### config.mk
export PLATFORM = ihp-sg13g2
export DESIGN_NAME = pim_desc_scheduler
export DESIGN_NICKNAME = d
export VERILOG_FILES = /design/src/rtl/pim_desc_scheduler.sv
export SDC_FILE = /design/constraint.sdc
export NUM_CORES = 1
export LEC_CHECK = 0
export BUFFER_PORTS_ARGS = -buffer_cell sg13g2_buf_2
export CAP_MARGIN = 30
export CORE_ASPECT_RATIO = 0.7
export CORE_MARGIN = 20
export CORE_UTILIZATION = 44
export DETAILED_ROUTE_END_ITERATION = 10
export PLACE_DENSITY_LB_ADDON = 0.3
export RECOVER_POWER = 50
export SLEW_MARGIN = 0
export SYNTH_ARGS = -nofsm -noshare
export SYNTH_HDL_FRONTEND = slang
export SYNTH_SLANG_ARGS = --single-unit
### constraint.sdc
create_clock -name clk -period 3.9 [get_ports clk]
set_clock_uncertainty 0.05 [all_clocks]
set_input_delay 0 -clock clk [delete_from_list [all_inputs] [get_ports clk]]
set_output_delay 0 -clock clk [all_outputs]
set_load 0.01 [all_outputs]
### src/rtl/pim_desc_scheduler.sv
// pim_desc_scheduler: walks a linked descriptor chain, dispatches one PIM op per descriptor
// and writes a status word back into each descriptor after its op completes.
module pim_desc_scheduler #(
    parameter int TIMEOUT_CYC = 1024,
    parameter int IDXW = 8
) (
    input  logic            clk,
    input  logic            rst_x,
    input  logic            start,
    input  logic [31:0]     first_desc_addr,
    input  logic [IDXW-1:0] desc_count,
    output logic            busy,
    output logic            done,
    output logic            err,
    output logic            req_valid,
    input  logic            req_ready,
    output logic            req_write,
    output logic [31:0]     req_addr,
    output logic [31:0]     req_wdata,
    input  logic            rd_data_valid,
    input  logic [255:0]    rd_data,
    output logic            op_valid,
    input  logic            op_ready,
    output logic [7:0]      op_code,
    output logic [31:0]     op_src_addr,
    output logic [31:0]     op_dst_addr,
    output logic [15:0]     op_len_beats,
    input  logic            op_done
);
    localparam int CW = $clog2(TIMEOUT_CYC + 1);
    typedef enum logic [2:0] {IDLE, FETCH_REQ, FETCH_WAIT, DISPATCH, EXEC, WB_REQ, FINISH} state_t;
    state_t          state, state_n;
    logic [31:0]     cur_addr, cur_addr_n, nxt_addr, nxt_addr_n;
    logic [IDXW-1:0] idx, idx_n, lim, lim_n;
    logic [CW-1:0]   cnt, cnt_n;
    logic            err_n;
    logic [7:0]      code_n;
    logic [31:0]     src_n, dst_n;
    logic [15:0]     len_n;
    logic [31:0]     w6;
    logic            bad;
    assign w6  = rd_data[223:192];
    assign bad = (w6[4:0] != 5'd0) || (w6 == 32'd0) || (w6[31:21] != 11'd0);
    always_comb begin
        state_n    = state;
        cur_addr_n = cur_addr;
        nxt_addr_n = nxt_addr;
        idx_n      = idx;
        lim_n      = lim;
        cnt_n      = cnt;
        err_n      = err;
        code_n     = op_code;
        src_n      = op_src_addr;
        dst_n      = op_dst_addr;
        len_n      = op_len_beats;
        case (state)
            IDLE: if (start) begin
                err_n      = 1'b0;
                cur_addr_n = first_desc_addr;
                idx_n      = '0;
                lim_n      = desc_count;
                state_n    = (desc_count != '0) ? FETCH_REQ : FINISH;
            end
            FETCH_REQ: if (req_ready) begin
                cnt_n   = '0;
                state_n = FETCH_WAIT;
            end
            FETCH_WAIT: if (rd_data_valid) begin
                nxt_addr_n = rd_data[31:0];
                src_n      = rd_data[95:64];
                dst_n      = rd_data[159:128];
                len_n      = w6[20:5];
                code_n     = rd_data[231:224];
                err_n      = bad;
                state_n    = bad ? FINISH : DISPATCH;
            end else if (cnt == CW'(TIMEOUT_CYC - 1)) begin
                err_n   = 1'b1;
                state_n = FINISH;
            end else begin
                cnt_n = cnt + 1'b1;
            end
            DISPATCH: if (op_ready) state_n = EXEC;
            EXEC: if (op_done) state_n = WB_REQ;
            WB_REQ: if (req_ready) begin
                idx_n      = idx + 1'b1;
                cur_addr_n = nxt_addr;
                state_n    = (idx_n == lim) ? FINISH : FETCH_REQ;
            end
            FINISH: state_n = IDLE;
            default: state_n = IDLE;
        endcase
    end
    // Outputs are registered from next-state values so they line up with the state they belong to
    always_ff @(posedge clk or posedge rst_x) begin
        if (rst_x) begin
            state        <= IDLE;
            cur_addr     <= '0;
            nxt_addr     <= '0;
            idx          <= '0;
            lim          <= '0;
            cnt          <= '0;
            err          <= 1'b0;
            op_code      <= '0;
            op_src_addr  <= '0;
            op_dst_addr  <= '0;
            op_len_beats <= '0;
            busy         <= 1'b0;
            done         <= 1'b0;
            req_valid    <= 1'b0;
            req_write    <= 1'b0;
            req_addr     <= '0;
            req_wdata    <= '0;
            op_valid     <= 1'b0;
        end else begin
            state        <= state_n;
            cur_addr     <= cur_addr_n;
            nxt_addr     <= nxt_addr_n;
            idx          <= idx_n;
            lim          <= lim_n;
            cnt          <= cnt_n;
            err          <= err_n;
            op_code      <= code_n;
            op_src_addr  <= src_n;
            op_dst_addr  <= dst_n;
            op_len_beats <= len_n;
            busy         <= state_n != IDLE;
            done         <= state == FINISH;
            req_valid    <= (state_n == FETCH_REQ) || (state_n == WB_REQ);
            req_write    <= state_n == WB_REQ;
            req_addr     <= (state_n == WB_REQ) ? cur_addr_n + 32'h1C : cur_addr_n;
            req_wdata    <= (state_n == WB_REQ) ? {16'h0, 8'(idx_n), 8'h01} : '0;
            op_valid     <= state_n == DISPATCH;
        end
    end
endmodule

==> results of run 1 <==
## final cells by class
class                   count  area (sq um)
multi-input cells         433          5650
tie cells                  23           167
inverters                  46           250
fillers                  1810         14100
flip-flops and latches    226         11100
repair buffers            560          5880
clock buffers              42          1710
## flip-flops by register name (all words and copies together), names as in the netlist, 3 cells and up
| name | flops |
|---|---|
| cur_addr | 32 |
| nxt_addr | 32 |
| op_dst_addr | 32 |
| op_src_addr | 32 |
| req_addr | 30 |
| op_len_beats | 16 |
| cnt | 11 |
| req_wdata | 9 |
| idx | 8 |
| lim | 8 |
| op_code | 8 |
| state | 3 |
## layer usage
metal | vias to the layer above | global-route usage [%]
Metal3 | 165 | 16.0
Metal5 | - | 0
Metal2 | 3655 | 24.1
Metal1 | 3943 | -
Metal4 | 0 | 0.113
## cells by family (layout without fill, tap and decap cells)
kind of cell | after synthesis | count (layout) | synth area share (%)
other | 1 | 23 | 0.0410
buffers and inverters | 112 | 648 | 5.34
AND/OR/NAND/NOR | 186 | 186 | 10.3
multiplexers | 132 | 132 | 13.5
AO/OA/AOI/OAI | 72 | 72 | 4.69
XOR/XNOR | 43 | 43 | 3.53
flip-flops | 226 | 226 | 62.6
## what timing repair did
| action | 4_1_cts | 5_1_grt |
|---|---|---|
| setup endpoints to repair | 0 | 0 |
| hold buffers | 164 | 0 |
| hold endpoints to repair | 189 | 0 |
## metrics by stage
step	hold WS (ns)	setup WS [ns]	cells
6_report	0.0605	1.25	1330
5_1_grt	0.0280	1.02	1330
4_1_cts	0.0204	1.20	1330
3_5_place_dp	0.143	1.23	1124
3_3_place_gp	0.142	1.25	1124
2_1_floorplan	0.0792	1.70	794
## how the worst min path moves through the flow
stage	to	slack (ns)	depth (start not counted)
after CTS	cur_addr[24]	0.02	4
after global placement	op_dst_addr[16]	0.14	2
final	cur_addr[24]	0.06	4
after floorplan	lim[0]	0.08	1
after detailed placement	nxt_addr[23]	0.14	2
after global routing	cur_addr[24]	0.03	4
## power groups by stage
stage	sequential [W]	clock, W	combinational (W)
floorplan	0.00491	0	0.00111
global placement	0.00485	0	0.00193
detailed placement	0.00485	0	0.00197
CTS	0.00485	0.00210	0.00207
global route	0.00493	0.00219	0.00215
finish	0.00485	0.00208	0.00196
## cell usage after synthesis (2+ instances only)
| cell | count | area, sq um |
|---|---|---|
| a21oi_1 | 9 | 81.6 |
| or3_1 | 2 | 25.4 |
| xor2_1 | 9 | 131 |
| nand2_1 | 24 | 174 |
| a22oi_1 | 11 | 119 |
| dfrbpq_1 | 226 | 11100 |
| nor4_1 | 20 | 218 |
| nand3b_1 | 5 | 63.5 |
| and2_1 | 20 | 181 |
| buf_1 | 49 | 356 |
| nor3_1 | 14 | 127 |
| buf_16 | 3 | 136 |
| nor2_2 | 2 | 21.8 |
| inv_1 | 46 | 250 |
| and3_1 | 18 | 229 |
| or4_1 | 2 | 29.0 |
| buf_2 | 7 | 63.5 |
| and4_1 | 2 | 29.0 |
| mux2_1 | 132 | 2400 |
| o21ai_1 | 23 | 209 |
| nor2_1 | 27 | 196 |
| buf_8 | 4 | 94.3 |
| xnor2_1 | 34 | 494 |
| a221oi_1 | 28 | 406 |
| nor4_2 | 3 | 65.3 |
| nand3_1 | 12 | 109 |
| or2_1 | 4 | 36.3 |
| nand2b_1 | 7 | 63.5 |
| nand4_1 | 10 | 109 |
| buf_4 | 3 | 43.5 |
| nor2b_1 | 12 | 109 |
## critical path, delay by kind of cell, from the launching register on
kind | cells | cell delay [ns]
AOI/OAI and AO/OA | 2 | 0.47
xor gates and xnor gates | 1 | 0.13
buffers and inverters | 2 | 0.46
DFF | 1 | 0.24
and+or+nand+nor | 5 | 1.18
==> reports/results.txt, run 1 <==
worst path cell trace - nor2b_1 -> a22oi_1 -> buf_1 -> a221oi_1 -> or4_1 -> or4_1 -> nor4_2 -> buf_1 -> nand4_1 -> xnor2_1
worst-margin pin slew - 0.533 ns
Final Hold Viols - 0
post-DP HPWL - 32.5 mm
r2r setup slk - 1.25 ns
WS Path Type - reg2reg
Worst Path Arrival - 2.76 ns
RSZ-0062 raised after global routing - no
Synth Area per Inst - 22.9 sq um
Ys Warns - 1
DRT antenna net count - 0
clock network power share - 23.4%
final WL - 44.7 mm
Initial Util - 45.5%
initial antenna violation count - 0
vias in the first global route - 8313
Via density - 5.84
Cell variety after synth - 35
Metal3 routed WL - 19.9 mm
TritonCTS Buffers - 38
final slew viol count - 0
Req. time, crit path - 4.01 ns
area grow syn2layout - 39.8%
Startpoint Class - flop
wire length per cell - 33.6 um
NetSw - 0.00201 W
Net Sw Frac - 22.6%
final critical-path share of the clock period - 68.0%
gpl congestion - 0.623
die area - 0.0581 sq mm
commonest non-fill, non-tap cell in the layout - dfrbpq_1
clock tree sinks - 226
H-tree lvl count - 3
CTS tree - built
IO Count - 461
total power - 0.00889 W
Worst path slowest cell - nor4_2
status - finished clean
VDD IR max - 0.00611 V
die width - 280 um
post-CTS setup buffers - 0
sequential power share - 54.5%
Slew HR - 78.7%
Worst setup EP type - flop
# setup viols final - 0
combinational power share - 22.1%
post-synthesis sequential area ratio - 62.6%
FP Rows - 43
fraction of layout cells with a size suffix above 1 - 17.1%
# diodes - 0
Top Metal Used - Metal4
Metal2 WL - 23.8 mm
n_taps - 0
largest net degree at the start of global routing - 9
Hold Path Class - in2reg
First-pass DRT Iterations - 4
drt initial violations - 430
Leak - 1110 nW
Int Pwr - 0.00689 W
drt drc - 0
Post-Route Utilization - 63.6%
R2R cell count - 10
leading cell types in the layout, fill and taps excluded - 226 x dfrbpq_1, 216 x buf_1, 180 x buf_2
fmax - 377 MHz
Crit path largest cell delay - 0.31 ns
Setup TNS - 0 ns
final instance area - 0.0247 sq mm
worst-path fanout max - 8
maximum clock path buffer count - 3
Synth Cell Area - 0.0177 sq mm
Post-DP Area - 0.0206 sq mm
core area - 0.0389 sq mm
max-fanout violation count - 0
post_cts resized - 0
#FFs+latches synth - 226
Final Net Count - 1631
GRT Resource Usage Total - 9.84%
capture point of the worst reg-to-reg path - req_addr[31]
CP Capture Point - req_addr[31]
Cells after Synth - 772
total grt overflow - 0
DIE HEIGHT - 208 um
first-pass GRT wire length - 64.3 mm
Via Count - 7763
Post-synth top flop - dfrbpq_1
input/output buffers - 317
minimum clock period - 2.65 ns
Reg2Reg Launch Point - state[1]
clock root buffer - buf_8
Clock transition at path regs - 0.02 ns
Metal4 wire length - 1.05 mm
hold_sp - first_desc_addr[24]
max-cap viol count - 0
Cell Pwr Density - 360 mW/mm^2
worst skew pair latency - 0.29 ns
Critical path origin - state[1]
(Power assumes the default switching activity.)
==> inputs of run 2 (changes only) <==
--- a/config.mk
+++ b/config.mk
@@ -9,7 +9,7 @@
 export CAP_MARGIN = 30
 export CORE_ASPECT_RATIO = 0.7
 export CORE_MARGIN = 20
-export CORE_UTILIZATION = 44
+export CORE_UTILIZATION = 49
 export DETAILED_ROUTE_END_ITERATION = 10
 export PLACE_DENSITY_LB_ADDON = 0.3
 export RECOVER_POWER = 50
==> constraint.sdc (replaced) <==
create_clock -name clk -period 2.58 [get_ports clk]
set_clock_uncertainty 0.05 [all_clocks]
set_input_delay 0 -clock clk [delete_from_list [all_inputs] [get_ports clk]]
set_output_delay 0 -clock clk [all_outputs]
set_load 0.01 [all_outputs]
==> run 2 against run 1 <==
Against the previous run:
- sequential power up 51%
- cell count up 0.83%
- clock-buffer cell count unchanged
- core utilization up 7.0 points
- worst setup slack worse by 1.1 ns
- sequential share of layout area down 0.13 points
- register-to-register slack worse by 1.1 ns
- non-clock buffer count up 11
- largest power group unchanged
- highest routed layer unchanged
==> reports/results.txt, run 2 (synthesis results as in run 1) <==
worst path cell trace - nor2b_1 -> a22oi_1 -> buf_1 -> buf_1 -> a221oi_1 -> or3_1 -> or4_1 -> nor4_2 -> buf_2 -> buf_1 -> nand4_1 -> xnor2_1
final slew viol count - 0 (unchanged)
Hold EP - err
max-fanout violation count - 0 (unchanged)
Worst setup EP type - flop
drt initial violations - 371 (-14%)
Bufs and invs on worst path - 4 (+2)
gpl congestion - 0.620 (-0.47%)
WS Path Type - reg2reg
worst skew pair latency - 0.29 ns (about the same)
Initial Util - 50.4% (+4.8 points)
CP dominant cell by count - buf_1
TritonCTS Buffers - 38 (unchanged)
Final Hold Viols - 0 (unchanged)
Worst path slowest cell - or3_1
Via density - 5.87 (+0.48%)
fmax - 419 MHz (+11%)
Cell Pwr Density - 544 mW/mm^2 (+51%)
minimum clock period - 2.38 ns (-0.268 ns)
Post-Place Setup Slack - 0.232 ns (-0.994 ns)
First-pass DRT Iterations - 5 (+1)
status - finished clean
R2R cell count - 12 (+2)
die width - 267 um (-4.5%)
DIE HEIGHT - 199 um (-4.2%)
VDD IR max - 0.00950 V (+55%)
Metal4 wire length - 1.36 mm (+30%)
H-tree lvl count - 3 (unchanged)
post-CTS setup buffers - 0 (unchanged)
r2r setup slk - 0.20 ns (-1.05 ns)
# fillers - 1480 (-18%)
clock tree sinks - 226 (unchanged)
final critical-path share of the clock period - 92.4% (+24 points)
Multi-input gate area - 0.00566 sq mm (+0.26%)
core area - 0.0351 sq mm (-9.6%)
Crit path largest cell delay - 0.27 ns (-0.04 ns)
worst-margin pin slew - 0.393 ns (-0.140 ns)
hold_buf cts - 161 (-1.8%)
post_cts resized - 0 (unchanged)
post-DP HPWL - 31.3 mm (-3.8%)
RSZ-0062 raised after global routing - no
# setup viols final - 0 (unchanged)
Req. time, crit path - 2.69 ns (-1.32 ns)
drt drc - 0 (unchanged)
Worst Path Arrival - 2.50 ns (-0.26 ns)
worst-path fanout max - 7 (-1)
CTS tree - built
first-pass GRT wire length - 64.8 mm (+0.76%)
Metal3 routed WL - 18.5 mm (-6.9%)
Reg area - 0.0111 sq mm (unchanged)
initial antenna violation count - 0 (unchanged)
total grt overflow - 0 (unchanged)
# diodes - 0 (unchanged)
capture point of the worst reg-to-reg path - req_addr[31]
Clock transition at path regs - 0.03 ns (about the same)
Setup TNS - 0 ns (unchanged)
GRT Resource Usage Total - 10.7% (+0.82 points)
Via Count - 7865 (+1.3%)
Slew HR - 84.3% (+5.6 points)
n_taps - 0 (unchanged)
FP Rows - 41 (-4.7%)
input/output buffers - 317 (unchanged)
final WL - 44.2 mm (-1.2%)
die area - 0.0531 sq mm (-8.5%)
IO Count - 461 (unchanged)
Leak - 876 nW (-21%)
Metal2 WL - 24.3 mm (+2.2%)
CP Depth - 12 (+2)
cell count of the worst hold path - 4 (unchanged)
max-cap viol count - 0 (unchanged)
wire length per cell - 33.0 um (-2.0%)
clock root buffer - buf_8
area grow syn2layout - 40.2%
Top Family by Delay on Critical Path - simple AND/OR/NAND/NOR gates
Setup WS post-layout - 0.196 ns (-1.05 ns)
fraction of layout cells with a size suffix above 1 - 17.4% (+0.31 points)
leading cell types in the layout, fill and taps excluded - 226 x dfrbpq_1, 226 x buf_1, 184 x buf_2
hold_sp - rd_data[217]
Startpoint Class - flop
Hold Path Class - in2reg
Final Net Count - 1642 (+0.67%)
largest net degree at the start of global routing - 9 (unchanged)
vias in the first global route - 8539 (+2.7%)
maximum clock path buffer count - 3 (unchanged)
Reg2Reg Launch Point - state[1]
DRT antenna net count - 0 (unchanged)
-- run 2: cell count changes in the layout (fill, tap and decap cells not counted), sizes merged --
cell         delta
dlygate4sd3     -3
buf            +14
-- run 2: routing by layer --
| layer | up-vias | track usage, % | share of wire, % |
|---|---|---|---|
| Metal1 | 3967 | - | - |
| Metal2 | 3696 | 27.7 | 55 |
| Metal3 | 202 | 16.0 | 42 |
| Metal4 | 0 | 0.472 | 3.1 |
| Metal5 | - | 0 | 0 |
-- run 2: how the worst max path moves through the flow --
stage / from / endpoint / slack (ns)
floorplan: rst_x / busy / 0.38
global placement: state[1] / req_addr[31] / 0.25
detailed placement: state[2] / req_addr[31] / 0.23
CTS: state[2] / req_addr[31] / 0.19
global route: state[1] / req_addr[31] / 0.02
finish: state[1] / req_addr[31] / 0.20
-- run 2: through the flow --
stage / util, % / instances / total power, W / area (sq um) / hold slack (ns)
CTS: 71.3 / 1341 / 0.0136 / 25000 / 0.00449
detailed placement: 59.0 / 1138 / 0.0103 / 20700 / 0.144
global route: 70.6 / 1341 / 0.0140 / 24800 / 0.0251
global placement: 59.0 / 1138 / 0.0103 / 20700 / 0.141
finish: 70.6 / 1341 / 0.0135 / 24800 / 0.00639
floorplan: - / 794 / 0.00910 / 17800 / 0.0792
-- run 2: final cells by class --
cell class | instances | share of cell area, %
tie cells | 23 | 0.673
flip-flops and latches | 226 | 44.6
inverters | 46 | 1.01
multi-input cells | 433 | 22.8
clock buffers | 42 | 6.89
repair buffers | 571 | 23.9
-- run 2: worst register-to-register path: cells and delay by family (launching register included) --
family	cells	stage delay [ns]
buffers and inverters	4	0.61
XOR/XNOR	1	0.13
flip-flops	1	0.23
AND/OR/NAND/NOR	5	0.98
AO/OA/AOI/OAI	2	0.26
-- run 2: report_power, final --
group	switching, W	internal (W)
combinational	0.00154	0.00149
clock	0.00103	0.00211
sequential	0.000490	0.00683
total	0.00306	0.0104
==> inputs of run 3 (changes only) <==
--- a/config.mk
+++ b/config.mk
@@ -5,11 +5,12 @@
 export SDC_FILE = /design/constraint.sdc
 export NUM_CORES = 1
 export LEC_CHECK = 0
+export ABC_AREA = 1
 export BUFFER_PORTS_ARGS = -buffer_cell sg13g2_buf_2
 export CAP_MARGIN = 30
 export CORE_ASPECT_RATIO = 0.7
 export CORE_MARGIN = 20
-export CORE_UTILIZATION = 49
+export CORE_UTILIZATION = 45
 export DETAILED_ROUTE_END_ITERATION = 10
 export PLACE_DENSITY_LB_ADDON = 0.3
 export RECOVER_POWER = 50
==> run 3 against run 2 <==
Against the previous run:
- the flow now finishes with violations (setup timing)
- via count up 4.9%
- cell count up 10%
- largest cell class unchanged
- synthesized cell count up 5.6%
- critical endpoint is now req_addr[29]
==> reports/results.txt, run 3 <==
status - complete, but fails checks
failing checks - setup timing
Hold Path Class - in2reg
die area - 0.0561 sq mm (+5.5%)
Int Pwr - 0.0104 W (-0.13%)
CTS tree - built
total grt overflow - 0 (unchanged)
fraction of layout cells with a size suffix above 1 - 18.6% (+1.2 points)
clock network power share - 23.2% (about the same)
DP Cell Count - 1249 (+9.8%)
share of the synthesized area in the top cell type - 63.9% (+1.3 points)
fmax - 341 MHz (-19%)
# setup viols final - 16 (+16)
Slew HR - 87.3% (+3.0 points)
Via density - 5.58 (-4.8%)
combinational power share - 23.1% (+0.7 points)
Final Net Count - 1780 (+8.4%)
Worst Path Arrival - 3.04 ns (+0.54 ns)
IO Count - 461 (unchanged)
drt drc - 0 (unchanged)
DIE HEIGHT - 204 um (+2.6%)
clock tree sinks - 226 (unchanged)
Initial Util - 46.6% (-3.8 points)
FP Rows - 42 (+2.4%)
Setup WS post-layout - -0.355 ns (-0.551 ns)
TritonCTS Buffers - 38 (unchanged)
area grow syn2layout - 46.9%
final slew viol count - 0 (unchanged)
max-cap viol count - 0 (unchanged)
NetSw - 0.00309 W (+1.1%)
Cell Pwr Density - 531 mW/mm^2 (-2.4%)
max-fanout violation count - 0 (unchanged)
vias in the first global route - 8847 (+3.6%)
top cells by count, synth - 226 x dfrbpq_1, 124 x mux2_1, 90 x inv_1
top cells by area, synth - dfrbpq_1 64%, mux2_1 13%, inv_1 2.8%, nor2b_1 2.6%, buf_1 2.2%
Ys Warns - 1 (unchanged)
final critical-path share of the clock period - 114% (+21 points)
Cells after Synth - 815 (+5.6%)
initial antenna violation count - 0 (unchanged)
drt initial violations - 412 (+11%)
Cell variety after synth - 29 (-17%)
clock root buffer - buf_8
input/output buffers - 317 (unchanged)
post-route insts no fill - 1479 (+10%)
Via Count - 8254 (+4.9%)
H-tree lvl count - 3 (unchanged)
n_taps - 0 (unchanged)
Clock transition at path regs - 0.02 ns (about the same)
post-synthesis sequential area ratio - 63.9% (+1.3 points)
final instance area - 0.0255 sq mm (+2.6%)
die width - 275 um (+2.8%)
Synth Cell Area - 0.0173 sq mm (-2.0%)
RSZ-0062 raised after global routing - yes
Worst setup EP type - flop
worst skew pair latency - 0.29 ns (about the same)
Critical path origin - idx[0]
VDD IR max - 0.0121 V (+27%)
gpl congestion - 0.610 (-1.7%)
sequential power share - 53.6% (-0.7 points)
cell count of the worst hold path - 4 (unchanged)
Req. time, crit path - 2.69 ns (about the same)
Final Hold Viols - 0 (unchanged)
post-DP HPWL - 32.5 mm (+3.8%)
maximum clock path buffer count - 3 (unchanged)
First-pass DRT Iterations - 4 (-1)
worst-margin pin slew - 0.318 ns (-0.0749 ns)
Net Sw Frac - 22.9% (+0.21 points)
leading cell types in the layout, fill and taps excluded - 299 x buf_1, 224 x dfrbpq_1, 191 x buf_2
GRT Resource Usage Total - 10.4% (-0.24 points)
Startpoint Class - flop
first-pass GRT wire length - 67.1 mm (+3.6%)
WS Path Type - reg2reg
final WL - 45.6 mm (+3.0%)
hold_sp - first_desc_addr[7]
#FFs+latches synth - 226 (unchanged)
cell taking the most area after synthesis - dfrbpq_1
Synth Area per Inst - 21.3 sq um (-7.2%)
DRT antenna net count - 0 (unchanged)
Leak - 967 nW (+10%)
# diodes - 0 (unchanged)
most frequent cell after synthesis - dfrbpq_1
R2R cell count - 27 (+15)
worst-path fanout max - 5 (-2)
Post-synth top flop - dfrbpq_1
core area - 0.0372 sq mm (+5.9%)
Reg2Reg Launch Point - idx[0]
wire length per cell - 30.8 um (-6.6%)
largest net degree at the start of global routing - 9 (unchanged)
minimum clock period - 2.94 ns (+0.551 ns)
commonest non-fill, non-tap cell in the layout - buf_1
Post-DP Area - 0.0211 sq mm (+1.8%)
==> run 3: cell types whose count changed after synthesis, moves of 9 or more <==
cell | before | now
a221oi_1 | 28 | 13
a22oi_1 | 11 | 27
and2_1 | 20 | 5
and3_1 | 18 | 0
inv_1 | 46 | 90
nand2_1 | 24 | 52
nand3_1 | 12 | 21
nor2_1 | 27 | 40
nor2b_1 | 12 | 49
xnor2_1 | 34 | 19
==> run 3: final cells by class <==
| class | count | area, sq um |
|---|---|---|
| clock buffers | 42 | 1710 |
| inverters | 90 | 494 |
| flip-flops and latches | 226 | 11100 |
| fillers | 1662 | 11700 |
| repair buffers | 655 | 6610 |
| multi-input cells | 443 | 5400 |
| tie cells | 23 | 167 |
==> run 3: per-layer routing <==
| metal | up-vias | routed length, um | GRT usage (%) |
|---|---|---|---|
| Metal5 | - | 0 | 0 |
| Metal4 | 0 | 1170 | 0.162 |
| Metal3 | 176 | 19000 | 15.9 |
| Metal2 | 3874 | 25400 | 26.8 |
| Metal1 | 4204 | - | - |
==> run 3: power groups by stage <==
stage | Clock (W) | Combinational (W) | Sequential [W]
6_report | 0.00314 | 0.00313 | 0.00725
5_1_grt | 0.00329 | 0.00342 | 0.00734
4_1_cts | 0.00316 | 0.00322 | 0.00723
3_5_place_dp | 0 | 0.00306 | 0.00724
3_3_place_gp | 0 | 0.00301 | 0.00723
2_1_floorplan | 0 | 0.00155 | 0.00734
==> run 3: final timing paths <==
path / to / slack [ns]
hold / removal: cur_addr[7] / 0.03
hold reg to reg: cnt[10] / 0.23
max in group asynchronous: cnt[6] / 1.57
min in group asynchronous: op_src_addr[31] / 0.17
setup reg to reg: req_addr[29] / -0.36
setup / recovery: req_addr[29] / -0.36
==> run 3: metrics by stage <==
step	TNS, ns	setup slack (ns)	util (%)	hold slack, ns	total power, W
after floorplan	-1.52	-0.246	-	0.0494	0.00889
after global placement	-0.234	-0.0793	56.7	0.122	0.0102
after detailed placement	-1.17	-0.196	56.7	0.127	0.0103
after CTS	-1.24	-0.171	68.9	0.0156	0.0136
after global routing	-6.92	-0.566	68.5	0.0592	0.0140
final	-3.41	-0.355	68.5	0.0350	0.0135
==> run 3: repair_timing <==
item / 4_1_cts / 5_1_grt
hold endpoints to repair: 170 / 0
gates resized for setup: 7 / 18
pin swaps: 4 / 16
setup endpoints to repair: 10 / 22
setup buffers: 28 / 17
hold buffers: 159 / 0
==> run 3: cells by family after synthesis <==
family | Yosys count | share of synthesized area [%]
DFF | 226 | 63.9
and+or+nand+nor | 224 | 11.4
buffers and inverters | 145 | 5.31
muxes | 124 | 13.0
AOI/OAI and AO/OA | 72 | 4.51
xor gates and xnor gates | 23 | 1.93
other | 1 | 0.0419
==> run 3: worst max-delay path, cell delays in order (launching register included) <==
cell,delay (ns)
dfrbpq_2,0.19
nand3_1,0.13
nor3_2,0.15
buf_1,0.12
nand2_2,0.08
buf_1,0.08
nand3_1,0.04
nand2_1,0.06
nand2_2,0.05
nor2_2,0.04
buf_1,0.07
nand4_1,0.06
nand2_2,0.06
nor3_2,0.12
nand4_1,0.11
buf_2,0.12
nor3_2,0.11
nand4_1,0.17
nor3_2,0.14
nand3_1,0.10
buf_4,0.09
nor3_2,0.11
nand3_1,0.10
buf_4,0.11
nor2_2,0.10
buf_1,0.11
nand2_2,0.06
a21oi_2,0.07
